## config.mk

```make
export PLATFORM = asap7
export DESIGN_NAME = lcd_frame_sequencer
export DESIGN_NICKNAME = d
export VERILOG_FILES = /design/src/rtl/lcd_frame_sequencer.sv
export SDC_FILE = /design/constraint.sdc
export NUM_CORES = 1
export LEC_CHECK = 0
export ABC_AREA = 1
export BUFFER_PORTS_ARGS = -buffer_cell BUFx4_ASAP7_75t_R
export CAP_MARGIN = 25
export CELL_PAD_IN_SITES_DETAIL_PLACEMENT = 2
export CELL_PAD_IN_SITES_GLOBAL_PLACEMENT = 2
export CORE_ASPECT_RATIO = 0.8
export CORE_MARGIN = 2
export CORE_UTILIZATION = 39
export CORNER = TC
export CTS_CLUSTER_DIAMETER = 25
export DETAILED_ROUTE_END_ITERATION = 10
export GPL_TIMING_DRIVEN = 0
export PLACE_DENSITY = 0.79
export SLEW_MARGIN = 20
export SYNTH_ARGS = -nofsm -noshare
export SYNTH_HDL_FRONTEND = slang
export SYNTH_SLANG_ARGS = --single-unit
```

## constraint.sdc

```tcl
# times in ps, capacitances in fF
create_clock -name i_clock -period 430 [get_ports i_clock]
set_input_delay 21.5 -clock i_clock [delete_from_list [all_inputs] [get_ports i_clock]]
set_output_delay 21.5 -clock i_clock [all_outputs]
set_load 2 [all_outputs]
```

## src/rtl/lcd_frame_sequencer.sv

```systemverilog
`default_nettype none
// +----------------------------------------------------------------------------+
// | lcd_frame_sequencer                                                        |
// | HDP panel power sequencing plus frame timing fed from an FWFT FIFO.        |
// | Optional feature: define LCD_INVERT_EN for a per-frame o_invert toggle.    |
// | Revision: 1.0                                                              |
// +----------------------------------------------------------------------------+
module lcd_frame_sequencer #(
  parameter int DATA_WIDTH       = 32,
  parameter int PACKETS_PER_LINE = 40,
  parameter int LINE_BLANK       = 4,
  parameter int LINES            = 1280,
  parameter int BACK_PORCH       = 24,
  parameter int UPDATE_CLOCKS    = 28,
  parameter int RESET_HOLD       = 31,
  parameter int POWER_DELAY      = 1000001,
  parameter int SLEEP_DELAY      = 50000000,
  parameter int CNT_WIDTH        = 32
) (
  input  logic                  i_clock,
  input  logic                  i_reset,
  input  logic                  i_enable,
  input  logic                  i_shutdown,
  output logic                  o_commSetup,
  output logic                  o_commActivate,
  output logic                  o_commShutdown,
  input  logic                  i_commDone,
  input  logic [DATA_WIDTH-1:0] i_fifoData,
  input  logic                  i_fifoEmpty,
  output logic                  o_fifoRead,
  output logic [DATA_WIDTH-1:0] o_lcdData,
  output logic                  o_valid,
  output logic                  o_update,
  output logic                  o_sync,
  output logic                  o_invert,
  output logic                  o_nReset,
  output logic                  o_active,
  output logic                  o_underflow,
  output logic [CNT_WIDTH-1:0]  o_frameCount,
  output logic [3:0]            o_state
);

  typedef enum logic [3:0] {
    START        = 4'd0,
    RESET_WAIT   = 4'd1,
    SETUP        = 4'd2,
    STANDBY      = 4'd3,
    ACTIVATE     = 4'd4,
    NORMAL       = 4'd5,
    SHUTDOWN_CMD = 4'd6,
    SLEEP        = 4'd7,
    OFF          = 4'd8
  } state_t;

  localparam int c_lineLen   = PACKETS_PER_LINE + LINE_BLANK;
  localparam int c_frameLen  = LINES * c_lineLen + BACK_PORCH;
  localparam logic [CNT_WIDTH-1:0] c_one        = CNT_WIDTH'(1);
  localparam logic [CNT_WIDTH-1:0] c_frameLast  = CNT_WIDTH'(c_frameLen - 1);
  localparam logic [CNT_WIDTH-1:0] c_lineLast   = CNT_WIDTH'(c_lineLen - 1);
  localparam logic [CNT_WIDTH-1:0] c_packets    = CNT_WIDTH'(PACKETS_PER_LINE);
  localparam logic [CNT_WIDTH-1:0] c_lines      = CNT_WIDTH'(LINES);
  localparam logic [CNT_WIDTH-1:0] c_update     = CNT_WIDTH'(UPDATE_CLOCKS);
  localparam logic [CNT_WIDTH-1:0] c_resetHold  = CNT_WIDTH'(RESET_HOLD);
  localparam logic [CNT_WIDTH-1:0] c_powerDelay = CNT_WIDTH'(POWER_DELAY);
  localparam logic [CNT_WIDTH-1:0] c_sleepDelay = CNT_WIDTH'(SLEEP_DELAY);

  state_t                 r_state, w_nextState;
  logic [CNT_WIDTH-1:0]   r_delayCnt, r_framePos, r_linePos, r_lineNum, r_frameCount;
  logic                   r_shutdownReq;
  logic                   w_setupReq, w_activateReq, w_shutdownGo;
  logic                   w_inNormal, w_frameEnd, w_frameStart, w_validSlot, w_isDelayState;
  logic [DATA_WIDTH-1:0]  r_lcdData;
  logic                   r_valid, r_update, r_sync, r_nReset, r_active, r_underflow;
  logic                   r_commSetup, r_commActivate, r_commShutdown;

  assign w_inNormal     = (r_state == NORMAL);
  assign w_frameEnd     = w_inNormal && (r_framePos == c_frameLast);
  assign w_frameStart   = w_inNormal && (r_framePos == '0);
  assign w_validSlot    = w_inNormal && (r_lineNum != c_lines) && (r_linePos < c_packets);
  assign w_isDelayState = (r_state == START) || (r_state == RESET_WAIT) ||
                          (r_state == STANDBY) || (r_state == SLEEP);

  always_ff @(posedge i_clock) begin
    if (i_reset) r_state <= START;
    else         r_state <= w_nextState;
  end

  always_comb begin
    w_nextState   = r_state;
    w_setupReq    = 1'b0;
    w_activateReq = 1'b0;
    w_shutdownGo  = 1'b0;
    case (r_state)
      START:        if (r_delayCnt == c_resetHold) w_nextState = RESET_WAIT;
      RESET_WAIT:   if (r_delayCnt == c_powerDelay) begin
                      w_nextState = SETUP;
                      w_setupReq  = 1'b1;
                    end
      SETUP:        if (i_commDone) w_nextState = STANDBY;
      STANDBY:      if (r_delayCnt == c_powerDelay) begin
                      w_nextState   = ACTIVATE;
                      w_activateReq = 1'b1;
                    end
      ACTIVATE:     if (i_commDone) w_nextState = NORMAL;
      // Shutdown is only honoured on the last porch cycle so frames stay whole
      NORMAL:       if (w_frameEnd && (r_shutdownReq || i_shutdown)) begin
                      w_nextState  = SHUTDOWN_CMD;
                      w_shutdownGo = 1'b1;
                    end
      SHUTDOWN_CMD: if (i_commDone) w_nextState = SLEEP;
      SLEEP:        if (r_delayCnt == c_sleepDelay) w_nextState = OFF;
      OFF:          if (i_enable) w_nextState = START;
      default:      w_nextState = START;
    endcase
  end

  always_ff @(posedge i_clock) begin
    if (i_reset || (w_nextState != r_state) || !w_isDelayState) r_delayCnt <= '0;
    else                                                         r_delayCnt <= r_delayCnt + c_one;
  end

  // Position counters sit at zero outside NORMAL, so entering NORMAL starts at p=0
  always_ff @(posedge i_clock) begin
    if (i_reset || !w_inNormal || w_frameEnd) begin
      r_framePos <= '0;
      r_linePos  <= '0;
      r_lineNum  <= '0;
    end else begin
      r_framePos <= r_framePos + c_one;
      if (r_lineNum != c_lines) begin
        if (r_linePos == c_lineLast) begin
          r_linePos <= '0;
          r_lineNum <= r_lineNum + c_one;
        end else begin
          r_linePos <= r_linePos + c_one;
        end
      end
    end
  end

  always_ff @(posedge i_clock) begin
    if (i_reset) begin
      r_frameCount  <= '0;
      r_shutdownReq <= 1'b0;
    end else begin
      if (w_frameEnd) r_frameCount <= r_frameCount + c_one;
      if (!w_inNormal)     r_shutdownReq <= 1'b0;
      else if (i_shutdown) r_shutdownReq <= 1'b1;
    end
  end

  always_ff @(posedge i_clock) begin
    if (i_reset) begin
      r_lcdData      <= '0;
      r_valid        <= 1'b0;
      r_update       <= 1'b0;
      r_sync         <= 1'b0;
      r_nReset       <= 1'b0;
      r_active       <= 1'b0;
      r_underflow    <= 1'b0;
      r_commSetup    <= 1'b0;
      r_commActivate <= 1'b0;
      r_commShutdown <= 1'b0;
    end else begin
      r_lcdData      <= (w_validSlot && !i_fifoEmpty) ? i_fifoData : '0;
      r_valid        <= w_validSlot;
      r_update       <= w_inNormal && (r_framePos < c_update);
      r_sync         <= w_frameStart;
      r_nReset       <= !((w_nextState == START) || (w_nextState == OFF));
      r_active       <= (w_nextState == NORMAL);
      r_commSetup    <= w_setupReq;
      r_commActivate <= w_activateReq;
      r_commShutdown <= w_shutdownGo;
      if (w_frameStart)                    r_underflow <= w_validSlot && i_fifoEmpty;
      else if (w_validSlot && i_fifoEmpty) r_underflow <= 1'b1;
    end
  end

`ifdef LCD_INVERT_EN
  logic r_invert, r_invertPhase;

  // Phase flips at each frame end and is published alongside o_sync
  always_ff @(posedge i_clock) begin
    if (i_reset) begin
      r_invert      <= 1'b0;
      r_invertPhase <= 1'b0;
    end else begin
      if (!w_inNormal)     r_invertPhase <= 1'b0;
      else if (w_frameEnd) r_invertPhase <= ~r_invertPhase;
      if (w_frameStart) r_invert <= r_invertPhase;
    end
  end

  assign o_invert = r_invert;
`else
  assign o_invert = 1'b0;
`endif

  assign o_fifoRead     = w_validSlot && !i_fifoEmpty && !i_reset;
  assign o_lcdData      = r_lcdData;
  assign o_valid        = r_valid;
  assign o_update       = r_update;
  assign o_sync         = r_sync;
  assign o_nReset       = r_nReset;
  assign o_active       = r_active;
  assign o_underflow    = r_underflow;
  assign o_frameCount   = r_frameCount;
  assign o_state        = r_state;
  assign o_commSetup    = r_commSetup;
  assign o_commActivate = r_commActivate;
  assign o_commShutdown = r_commShutdown;

endmodule
`default_nettype wire

```

==> out/metrics.cfg, run 1 <==
[detailed_routing]
drc = 0
vias = 12476
wl_per_cell_um = 2.56
ant_nets = 0
routed_via_density = 7.04
dr.pass1.iters = 3
first_iter_violations = 217
routed_wirelength_um = 4540

[setup_path]
reg2regPathDepth = 12
startpoint_type = flip-flop
slowest_delay_ps = 73
reg2reg_from = o_state[3]
rr_endpoint = r_delayCnt[4]
crit_slowest_cell = DFFHQNx2
reg2reg_slack_ps = 64
crit_top_cell = NOR2x2
path_delay_family = simple AND/OR/NAND/NOR gates
crit_chain = INVx4, NOR2x2, AND3x4, AND2x2, AND5x2, NAND3x2, NOR2x2, BUFx3, BUFx4
arrival_ps = 394
path_max_fanout = 10
path_class = flip-flop to output pin
worstPathRequired_ps = 409
critPathBufInv = 3
worstSetupEndpointType = output pin

[yosys]
synth-seq-area-share_pct = 35.6
synth-seq-cells = 206
ys_types = 37
ys_warn_count = 1
syn_avg_cell_area_um2 = 0.121
syn-cell-area_um2 = 169
syn_inst = 1391
postSynthNetCount = 1429

[worst_hold_path]
hold_end = o_frameCount[12]
hold_depth = 4
hold_path_class = primary input to flip-flop
hp-start = i_reset

[pwr]
peakVddDrop_mv = 2.83
p_total_mw = 1.08
p_leak_nw = 202
power_density_nw_per_um2 = 5430

[placement]
dpl_worst_slack_ps = 47.2
hpwl_um = 3130
portBuffers = 115
place_congestion = 0.564

[global_routing]
grtUsageTotal_pct = 8.66
grt_pass1_wl_um = 6890
grt_pass1_vias = 12467
gr-total-overflow = 0
grt_max_degree = 23

[cts]
clk_pin_slew_ps = 16
cts_tree = done
cts_max_level = 1
ctsRootBufferMaster = BUFx8
clk_path_buf_depth = 3
insertion_delay_ps = 85
cts_sinks = 206
cts-buffers-inserted = 14

[sta]
max-slew-margin-rel_pct = 66.6
setup_violations = 0
tightest_slew_ps = 107
period_share_pct = 96.6
drv_slew = 0
rsz0062_at_grt = false
final_hold_viol_count = 0
min_period_ps = 415
fmax_mhz = 2410
setup_slack_ps = 14.8
finalClockSkew_ps = 9.30
finalSetupTns_ps = 0

[cells_and_area]
antenna_cells = 0
area_growth_pct = 17.5
final_nets = 1668
drive_gt1_share_pct = 31.7

[floorplanning]
fp.coreArea_um2 = 425
die_h_um = 22.6
die-area_um2 = 616
io_pins = 117
std_cell_rows = 68
start_util_pct = 39.6
die_width_um = 27.2

[status]
outcome = complete, no violations

[run]
drv_cap = 0

## worst reg2reg max path: cells and delay by family, from the launching register on
family	cells	stage delay, ps
AO/OA/AOI/OAI	2	59
flip-flops	1	70
buffers and inverters	3	87
AND/OR/NAND/NOR	7	137
## worst max-delay path by stage
stage	slack, ps	startpoint	endpoint	depth (start not counted)
after floorplan	91	o_state[3]	r_delayCnt[10]	12
after global placement	48	r_lineNum[8]	o_fifoRead	9
after detailed placement	47	r_lineNum[8]	o_fifoRead	9
after CTS	2	r_lineNum[10]	o_fifoRead	10
after global routing	2	r_lineNum[10]	o_fifoRead	10
final	15	o_state[3]	o_fifoRead	9
## power by group
group	internal (mW)	switching (mW)
Sequential	0.569	0.000912
Clock	0.249	0.217
Combinational	0.0219	0.0164
## metal layers
layer / vias to the layer above / track usage, % / wire [um] / part of all wire, %
M3: 388 / 17.8 / 2170 / 48
M2: 7048 / 20.9 / 1990 / 44
M1: 4975 / - / - / -
M6: 0 / 0 / 0 / 0
M7: - / 0 / 0 / 0
M4: 65 / 2.11 / 302 / 6.7
M5: 0 / 0.981 / 79 / 1.7
## layout by cell type, fill, tap and decap left out, types with 2 or more instances in the layout
master	count
BUFx4	115
OR5x1	2
OR4x1	12
NAND2x2	3
XNOR2x2	5
NAND2x1	130
INVx2	9
NOR3x1	12
NAND3x2	2
NOR2x2	37
OR3x1	30
AOI21x1	72
INVx1	228
AO21x1	51
AND2x2	87
OA21x2	35
BUFx4f	2
DFFHQNx1	205
BUFx8	3
BUFx12f	3
INVx3	2
BUFx3	17
AND3x4	2
AND3x1	111
BUFx10	2
OA211x2	2
XOR2x2	46
AND5x1	12
NAND3x1	20
AOI211x1	5
NOR2x1	117
OR2x2	2
BUFx2	123
BUFx16f	12
AND4x1	67
OAI21x1	42
## metrics by stage
stage / std cells / hold WS (ps) / area (um2) / utilization [%]
after floorplan: 1391 / 26.0 / 169 / -
after global placement: 1642 / 52.6 / 184 / 43.3
after detailed placement: 1642 / 53.4 / 184 / 43.3
after CTS: 1768 / 0.256 / 198 / 46.5
after global routing: 1772 / 3.46 / 198 / 46.6
final: 1772 / 6.96 / 198 / 46.6
## sequential cells by signal, summed over array words and instances, names as in the netlist, 4 cells and up
| signal | flops |
|---|---|
| r_framePos | 32 |
| o_frameCount | 32 |
| r_linePos | 32 |
| r_lineNum | 32 |
| o_state | 4 |
| r_delayCnt | 32 |
| o_lcdData | 32 |
## cells by family (layout without fill, tap and decap cells)
logic type / after synthesis / in the layout / synth area share, %
and+or+nand+nor: 649 / 649 / 37.7
buffers and inverters: 275 / 520 / 8.33
AOI/OAI and AO/OA: 209 / 209 / 13.5
DFF: 206 / 206 / 35.6
xor gates and xnor gates: 51 / 51 / 4.85
other: 1 / 1 / 0.0259
## what timing repair did
action	CTS	global route
setup buffers	3	3
endpoints found under the hold margin	35	1
setup endpoints to repair	1	1
gates cloned	0	0
hold buffers	101	1
resized for setup	4	3
pin swaps	2	1
## layout make-up
| class | count | area, um2 |
|---|---|---|
| Inverter | 239 | 10.7 |
| Multi-Input combinational cell | 909 | 94.8 |
| Buffer | 36 | 3.43 |
| Fill cell | 2793 | 227 |
| Timing Repair Buffer | 223 | 19.7 |
| Sequential cell | 206 | 60.1 |
| Clock buffer | 19 | 5.02 |
| Tap cell | 136 | 3.97 |
| Tie cell | 1 | 0.0437 |
| Clock inverter | 3 | 0.394 |
## cell usage after synthesis
cell / n / share of area, %
AO21x1: 51 / 2.6
BUFx2: 21 / 0.91
AND3x4: 2 / 0.24
AND4x1: 67 / 4.1
INVx2: 7 / 0.24
AOI21x1: 72 / 5.0
INVx3: 1 / 0.043
AND3x1: 112 / 5.8
NAND2x1: 130 / 6.7
BUFx12f: 3 / 0.47
BUFx3: 11 / 0.57
XOR2x2: 46 / 4.4
OAI21x1: 42 / 2.9
AND5x1: 13 / 0.90
OA21x2: 35 / 2.1
OR4x1: 12 / 0.73
DFFHQNx1: 206 / 36
OR5x1: 2 / 0.14
AO21x2: 1 / 0.061
OA211x2: 2 / 0.14
NAND3x1: 21 / 2.0
INVx1: 230 / 6.0
TIELOx1: 1 / 0.026
NOR2x1: 118 / 6.1
NAND3x2: 1 / 0.17
NOR2x2: 36 / 3.1
AND2x4: 1 / 0.086
OR2x2: 2 / 0.10
AOI211x1: 5 / 0.52
NAND2x2: 3 / 0.26
NOR3x1: 12 / 1.1
BUFx6f: 1 / 0.086
OR3x1: 30 / 1.6
AOI221x1: 1 / 0.12
XNOR2x2: 5 / 0.48
INVx4: 1 / 0.052
AND2x2: 87 / 4.5
Power figures use the tool's default switching activity.
==> run 2, diff against run 1 <==
--- a/config.mk
+++ b/config.mk
@@ -5,7 +5,6 @@
 export SDC_FILE = /design/constraint.sdc
 export NUM_CORES = 1
 export LEC_CHECK = 0
-export ABC_AREA = 1
 export BUFFER_PORTS_ARGS = -buffer_cell BUFx4_ASAP7_75t_R
 export CAP_MARGIN = 25
 export CELL_PAD_IN_SITES_DETAIL_PLACEMENT = 2
@@ -17,7 +16,7 @@
 export CTS_CLUSTER_DIAMETER = 25
 export DETAILED_ROUTE_END_ITERATION = 10
 export GPL_TIMING_DRIVEN = 0
-export PLACE_DENSITY = 0.79
+export PLACE_DENSITY = 0.78
 export SLEW_MARGIN = 20
 export SYNTH_ARGS = -nofsm -noshare
 export SYNTH_HDL_FRONTEND = slang
==> run 2 against run 1 <==
Synthesized cell count shrank 29%. Critical path depth decreased by 2. Global-route usage increased by 0.16 points. Power grew 2.3%. Non-clock buffer count increased by 76. Design area shrank 15%. Critical endpoint unchanged. Largest cell class unchanged. Largest power group unchanged.
==> out/metrics.cfg, run 2 <==
[cts]
clk_pin_slew_ps = 17  ; about the same
cts_max_level = 1  ; unchanged
ctsRootBufferMaster = BUFx4
cts_tree = done
cts-buffers-inserted = 26  ; +12
cts_sinks = 206  ; unchanged
insertion_delay_ps = 100  ; +15 ps
clk_path_buf_depth = 3  ; unchanged

[cells_and_area]
instances_no_fill = 1453  ; -18%
drive_gt1_share_pct = 41.6  ; +10 points
area_growth_pct = 27.1
fin_util_pct = 50.6  ; +4.0 points
final_cell_mix = DFFHQNx1 (203), BUFx2 (183), AND3x1 (146), BUFx4 (117), INVx1 (97)
final_nets = 1352  ; -19%
antenna_cells = 0  ; unchanged
layout_commonest_cell = DFFHQNx1
fill_cells = 2186  ; -22%

[yosys]
ys_warn_count = 1  ; unchanged
synth_most_common_cell = DFFHQNx1
synth-seq-area-share_pct = 45.5  ; +9.9 points
synth_compound_area_share_pct = 6.24  ; -7.2 points
ys.flop_type = DFFHQNx1
synth_area_leader_cell = DFFHQNx1
synthArstFlopShare_pct = 0  ; unchanged
syn-cell-area_um2 = 132  ; -22%
yosys.area_share.simple_pct = 37.0  ; -0.68 points
yosysTopAreaCellShare_pct = 45.5  ; +9.9 points
postSynthNetCount = 1029  ; -28%
syn_inst = 991  ; -29%
synth_fa_ha_area_share_pct = 0  ; unchanged
netlist_top_cells_count = DFFHQNx1 (206), AND3x1 (146), INVx1 (99), NAND2x1 (76), OR3x1 (75)
synth-xor-area-share_pct = 5.71  ; +0.86 points
synth-seq-cells = 206  ; unchanged
synth_comb_area_leader = simple AND/OR/NAND/NOR gates
ys_types = 27  ; -27%
syn_avg_cell_area_um2 = 0.133  ; +9.9%
synth_area_leaders = DFFHQNx1 (46%), AND3x1 (9.7%), NAND2x1 (5.0%)

[pwr]
p_sw_share_pct = 21.0  ; -0.79 points
power_density_nw_per_um2 = 6550  ; +21%
pwr-share-comb_pct = 3.6  ; about the same
peakVddDrop_mv = 2.48  ; -12%
clockPowerShare_pct = 44.5  ; +1.1 points
power.switching_mw = 0.231  ; -1.4%
p_leak_nw = 179  ; -12%
seqPwrFrac_pct = 51.9  ; -1.2 points
p_int_mw = 0.868  ; +3.3%

[setup_path]
worstSetupEndpointType = output pin
arrival_ps = 401  ; +7 ps
crit_slowest_cell = AND4x2
worstPathRequired_ps = 409  ; about the same
slowest_delay_ps = 57  ; -17 ps
path_max_fanout = 11  ; +1
critPathBufInv = 3  ; unchanged
crit_chain = BUFx2, INVx3, AND4x2, AND2x4, AND4x2, AND2x2, BUFx4
startpoint_type = flip-flop
crit_top_cell = AND4x2
path_class = flip-flop to output pin
path_delay_family = simple AND/OR/NAND/NOR gates

[global_routing]
gr-total-overflow = 0  ; unchanged
grt_max_degree = 13  ; -43%
grtUsageTotal_pct = 8.82  ; +0.16 points
grt_pass1_wl_um = 5780  ; -16%
use_m4_pct = 1.91  ; -0.20 points
grt_pass1_vias = 10323  ; -17%
grt_use_m3_pct = 19.4  ; +1.6 points
grt_busiest_layer = M3
m2_usage_pct = 18.6  ; -2.2 points

[floorplanning]
fp.coreArea_um2 = 332  ; -22%
io_pins = 117  ; unchanged
start_util_pct = 39.8  ; +0.17 points
std_cell_rows = 60  ; -12%
die_h_um = 20.5  ; -9.5%
die-area_um2 = 503  ; -18%
die_width_um = 24.6  ; -9.8%

[detailed_routing]
drc = 0  ; unchanged
first_iter_violations = 195  ; -10%
routed_wirelength_um = 3850  ; -15%
ant_nets = 0  ; unchanged
vias = 10532  ; -16%
wl_per_cell_um = 2.65  ; +3.5%
routed_via_density = 7.25  ; +3.0%
dr.pass1.iters = 4  ; +1

[sta]
tightest_slew_ps = 63.1  ; -43.8 ps
fmax_mhz = 2370  ; -1.8%
rsz0062_at_grt = true
drv_slew = 0  ; unchanged
hold_slack_ps = 7.52  ; +0.561 ps
period_share_pct = 98.3  ; +1.7 points
final_hold_viol_count = 0  ; unchanged
finalClockSkew_ps = 9.40  ; +0.0976 ps
max-slew-margin-rel_pct = 80.3  ; +14 points
setup_violations = 0  ; unchanged
min_period_ps = 423  ; +7.42 ps

[placement]
portBuffers = 114  ; -0.87%
hpwl_um = 2240  ; -28%
place_congestion = 0.543  ; -3.7%
post-place-cells = 1225  ; -25%

[status]
outcome = complete, no violations

[worst_hold_path]
hold_path_class = primary input to flip-flop

[run]
drv_cap = 0  ; unchanged

run 2: metal layers:
| layer | vias to the layer above | wire [um] |
|---|---|---|
| M7 | - | 0 |
| M6 | 4 | 0 |
| M5 | 4 | 213 |
| M4 | 155 | 197 |
| M3 | 409 | 1950 |
| M2 | 5875 | 1490 |
| M1 | 4085 | - |
run 2: layout make-up:
type | count | area (um2) | area share, %
clock inverter | 1 | 0.0729 | 0.0434
multi-input combinational | 645 | 64.7 | 38.6
tap | 120 | 3.50 | 2.08
timing repair buffer | 296 | 25.5 | 15.2
buffer | 39 | 2.97 | 1.77
clock buffer | 46 | 6.50 | 3.87
tie | 1 | 0.0437 | 0.0261
sequential | 206 | 60.1 | 35.8
inverter | 99 | 4.39 | 2.61
run 2: final timing paths:
path                 from       endpoint  slack, ps  cells past startpoint
min reg2reg  r_linePos[1]   r_linePos[1]         65                      2
max            o_state[2]     o_fifoRead          7                      7
max reg2reg  r_lineNum[4]  r_lineNum[27]         10                      8
min              i_enable     o_state[3]          8                      6
run 2: logic make-up (layout without fill, tap and decap cells):
family | Yosys count | count (layout)
other cells | 1 | 1
buf+inv | 139 | 481
flops | 206 | 206
simple gates | 527 | 527
xor+xnor | 47 | 47
compound gates | 71 | 71
run 2: repair_timing:
| item | in CTS | in global routing |
|---|---|---|
| setup buffers | 21 | 21 |
| gates resized for setup | 9 | 8 |
| pin swaps | 5 | 0 |
| endpoints found under the hold margin | 42 | 0 |
| hold buffers | 140 | 0 |
| setup endpoints to repair | 9 | 12 |
run 2: power by group through the flow:
stage | Combinational, mW | Clock (mW) | Sequential, mW
floorplan | 0.00891 | 0 | 0.590
global placement | 0.0197 | 0 | 0.590
detailed placement | 0.0198 | 0 | 0.590
CTS | 0.0369 | 0.488 | 0.571
global route | 0.0411 | 0.512 | 0.569
finish | 0.0399 | 0.489 | 0.570
run 2: through the flow:
step | setup TNS, ps | cell area (um2) | worst slack, ps | power [mW]
floorplan | 0 | 132 | 5.58 | 0.598
global placement | -27.2 | 147 | -23.4 | 0.609
detailed placement | -35.8 | 147 | -25.9 | 0.610
CTS | 0 | 166 | 0.750 | 1.10
global route | -6.21 | 168 | -5.65 | 1.12
finish | 0 | 168 | 7.39 | 1.10
run 2: worst min-delay path: cells and delay by family:
kind / cells / cell delay, ps
compound gates: 1 / 10
buf+inv: 4 / 72
simple gates: 1 / 17
==> run 3, diff against run 2 <==
--- a/config.mk
+++ b/config.mk
@@ -5,7 +5,7 @@
 export SDC_FILE = /design/constraint.sdc
 export NUM_CORES = 1
 export LEC_CHECK = 0
-export BUFFER_PORTS_ARGS = -buffer_cell BUFx4_ASAP7_75t_R
+export BUFFER_PORTS_ARGS = -buffer_cell BUFx2_ASAP7_75t_R
 export CAP_MARGIN = 25
 export CELL_PAD_IN_SITES_DETAIL_PLACEMENT = 2
 export CELL_PAD_IN_SITES_GLOBAL_PLACEMENT = 2
==> constraint.sdc (replaced) <==
# times in ps, capacitances in fF
create_clock -name i_clock -period 430 [get_ports i_clock]
set_input_delay 21.5 -clock i_clock [delete_from_list [all_inputs] [get_ports i_clock]]
set_output_delay 21.5 -clock i_clock [all_outputs]
set_load 10 [all_outputs]
==> run 3 against run 2 <==
Wire length up 1.8%. Final cell count decreased by 0.76%. Sequential share of layout area is 0.95 points higher. Register-to-register slack barely moved. Combinational power decreased by 8.8%. Utilization shrank 1.3 points.
==> out/metrics.cfg, run 3 (same netlist as run 2, synthesis figures left out) <==
[detailed_routing]
wl_per_cell_um = 2.72  ; +2.5%
vias = 10509  ; -0.22%
routed_via_density = 7.29  ; +0.54%
routed_wirelength_um = 3920  ; +1.8%
ant_nets = 0  ; unchanged
drc = 0  ; unchanged
first_iter_violations = 221  ; +13%
dr.pass1.iters = 4  ; unchanged

[setup_path]
crit_top_cell = OR5x1
crit_chain = OR5x1, OR5x1, BUFx3, OR3x1, OR4x1, OR5x1, XOR2x2, AND2x4
path_class = flip-flop to flip-flop
critPathBufInv = 1  ; -2
reg2reg_from = r_delayCnt[0]
path_max_fanout = 7  ; -4
worstSetupStartpoint = r_delayCnt[0]
startpoint_type = flip-flop
slowest_delay_ps = 69  ; +12 ps
path_delay_family = simple AND/OR/NAND/NOR gates
crit_slowest_cell = DFFHQNx2
reg2reg_slack_ps = 10  ; about the same
arrival_ps = 502  ; +101 ps
worstSetupEndpointType = flip-flop
worstPathRequired_ps = 513  ; +104 ps
reg2regPathDepth = 8  ; unchanged
rr_endpoint = r_delayCnt[31]

[cts]
cts_max_level = 1  ; unchanged
ctsRootBufferMaster = BUFx4
cts_tree = done
cts-buffers-inserted = 25  ; -3.8%
clk_path_buf_depth = 3  ; unchanged
clk_pin_slew_ps = 16  ; about the same
insertion_delay_ps = 98  ; -2 ps
cts_sinks = 206  ; unchanged

[floorplanning]
die-area_um2 = 503  ; unchanged
die_width_um = 24.6  ; unchanged
start_util_pct = 39.8  ; unchanged
die_h_um = 20.5  ; unchanged
std_cell_rows = 60  ; unchanged
io_pins = 117  ; unchanged
fp.coreArea_um2 = 332  ; unchanged

[pwr]
power_density_nw_per_um2 = 6540  ; -0.21%
p_leak_nw = 168  ; -6.4%
peakVddDrop_mv = 3.11  ; +26%
p_total_mw = 1.07  ; -2.8%

[global_routing]
grtUsageTotal_pct = 8.89  ; +0.064 points
grt_max_degree = 12  ; -1
grt_pass1_vias = 10347  ; +0.23%
grt_pass1_wl_um = 5780  ; about the same
gr-total-overflow = 0  ; unchanged

[sta]
max-slew-margin-rel_pct = 77.9  ; -2.4 points
hold_slack_ps = 5.35  ; -2.17 ps
period_share_pct = 97.6  ; -0.67 points
rsz0062_at_grt = true
fmax_mhz = 2380  ; +0.69%
drv_slew = 0  ; unchanged
finalSetupTns_ps = 0  ; unchanged
setup_violations = 0  ; unchanged
tightest_slew_ps = 70.8  ; +7.73 ps
final_hold_viol_count = 0  ; unchanged
setup_slack_ps = 10.3  ; +2.90 ps
min_period_ps = 420  ; -2.90 ps
finalClockSkew_ps = 7.43  ; -1.97 ps

[status]
outcome = complete, no violations

[placement]
dpl_worst_slack_ps = -24.7  ; +1.21 ps
portBuffers = 114  ; unchanged
hpwl_um = 2240  ; -0.23%
place_congestion = 0.551  ; +1.5%
postPlaceCellArea_um2 = 144  ; -2.3%
post-place-cells = 1225  ; unchanged

[cells_and_area]
final_nets = 1342  ; -0.74%
drive_gt1_share_pct = 41.1  ; -0.49 points
layout_commonest_cell = BUFx2
final_cell_mix = BUFx2 (298), DFFHQNx1 (203), AND3x1 (146), INVx1 (96), NAND2x1 (76)
instances_no_fill = 1442  ; -0.76%
area_growth_pct = 23.9
fill_cells = 2211  ; +1.1%
fin_util_pct = 49.3  ; -1.3 points
antenna_cells = 0  ; unchanged
final_area_um2 = 164  ; -2.6%

[worst_hold_path]
hold_end = o_frameCount[10]
hold_depth = 5  ; -1
hold_path_class = primary input to flip-flop
hp-start = i_reset

[run]
drv_cap = 0  ; unchanged

[run 3: what timing repair did]
action / in CTS / in global routing
setup buffers: 13 / 18
pin swaps: 6 / 5
endpoints found under the hold margin: 42 / 0
endpoints found under the setup margin: 10 / 12
gates cloned: 0 / 1
gates resized for setup: 15 / 9
hold buffers: 141 / 0
[run 3: worst max-delay path by stage]
stage	to	slack, ps	depth (start not counted)
floorplan	r_delayCnt[31]	6	8
global route	o_fifoRead	-2	8
CTS	o_fifoRead	0.3	9
global placement	r_delayCnt[31]	-21	8
finish	r_delayCnt[31]	10	8
detailed placement	r_delayCnt[31]	-25	8
[run 3: final cells by class]
class,count,area (um2),share of cell area [%]
inverter,99,4.40,2.69
clock buffer,43,5.95,3.64
tie,1,0.0437,0.0268
timing repair buffer,286,21.5,13.1
tap,120,3.50,2.14
sequential,206,60.1,36.8
clock inverter,2,0.146,0.0892
buffer,39,2.96,1.81
multi-input combinational,646,64.9,39.7
[run 3: power breakdown]
part / internal (mW) / leakage [nW] / switching, mW
Sequential: 0.569 / 45.2 / 0.00100
Clock: 0.250 / 7.78 / 0.212
Combinational: 0.0212 / 115 / 0.0152
[run 3: layer usage]
| metal | track usage, % | wire length (um) | up-vias |
|---|---|---|---|
| M3 | 19.5 | 1960 | 416 |
| M1 | - | - | 4067 |
| M4 | 1.94 | 215 | 163 |
| M2 | 18.2 | 1470 | 5861 |
| M6 | 0 | 2 | 0 |
| M5 | 3.42 | 263 | 2 |
| M7 | 0 | 0 | - |
[run 3: tightest hold or removal path: stages]
cell	delay, ps
BUFx2	13
BUFx2	16
BUFx2	22
BUFx2	29
AOI211x1	13
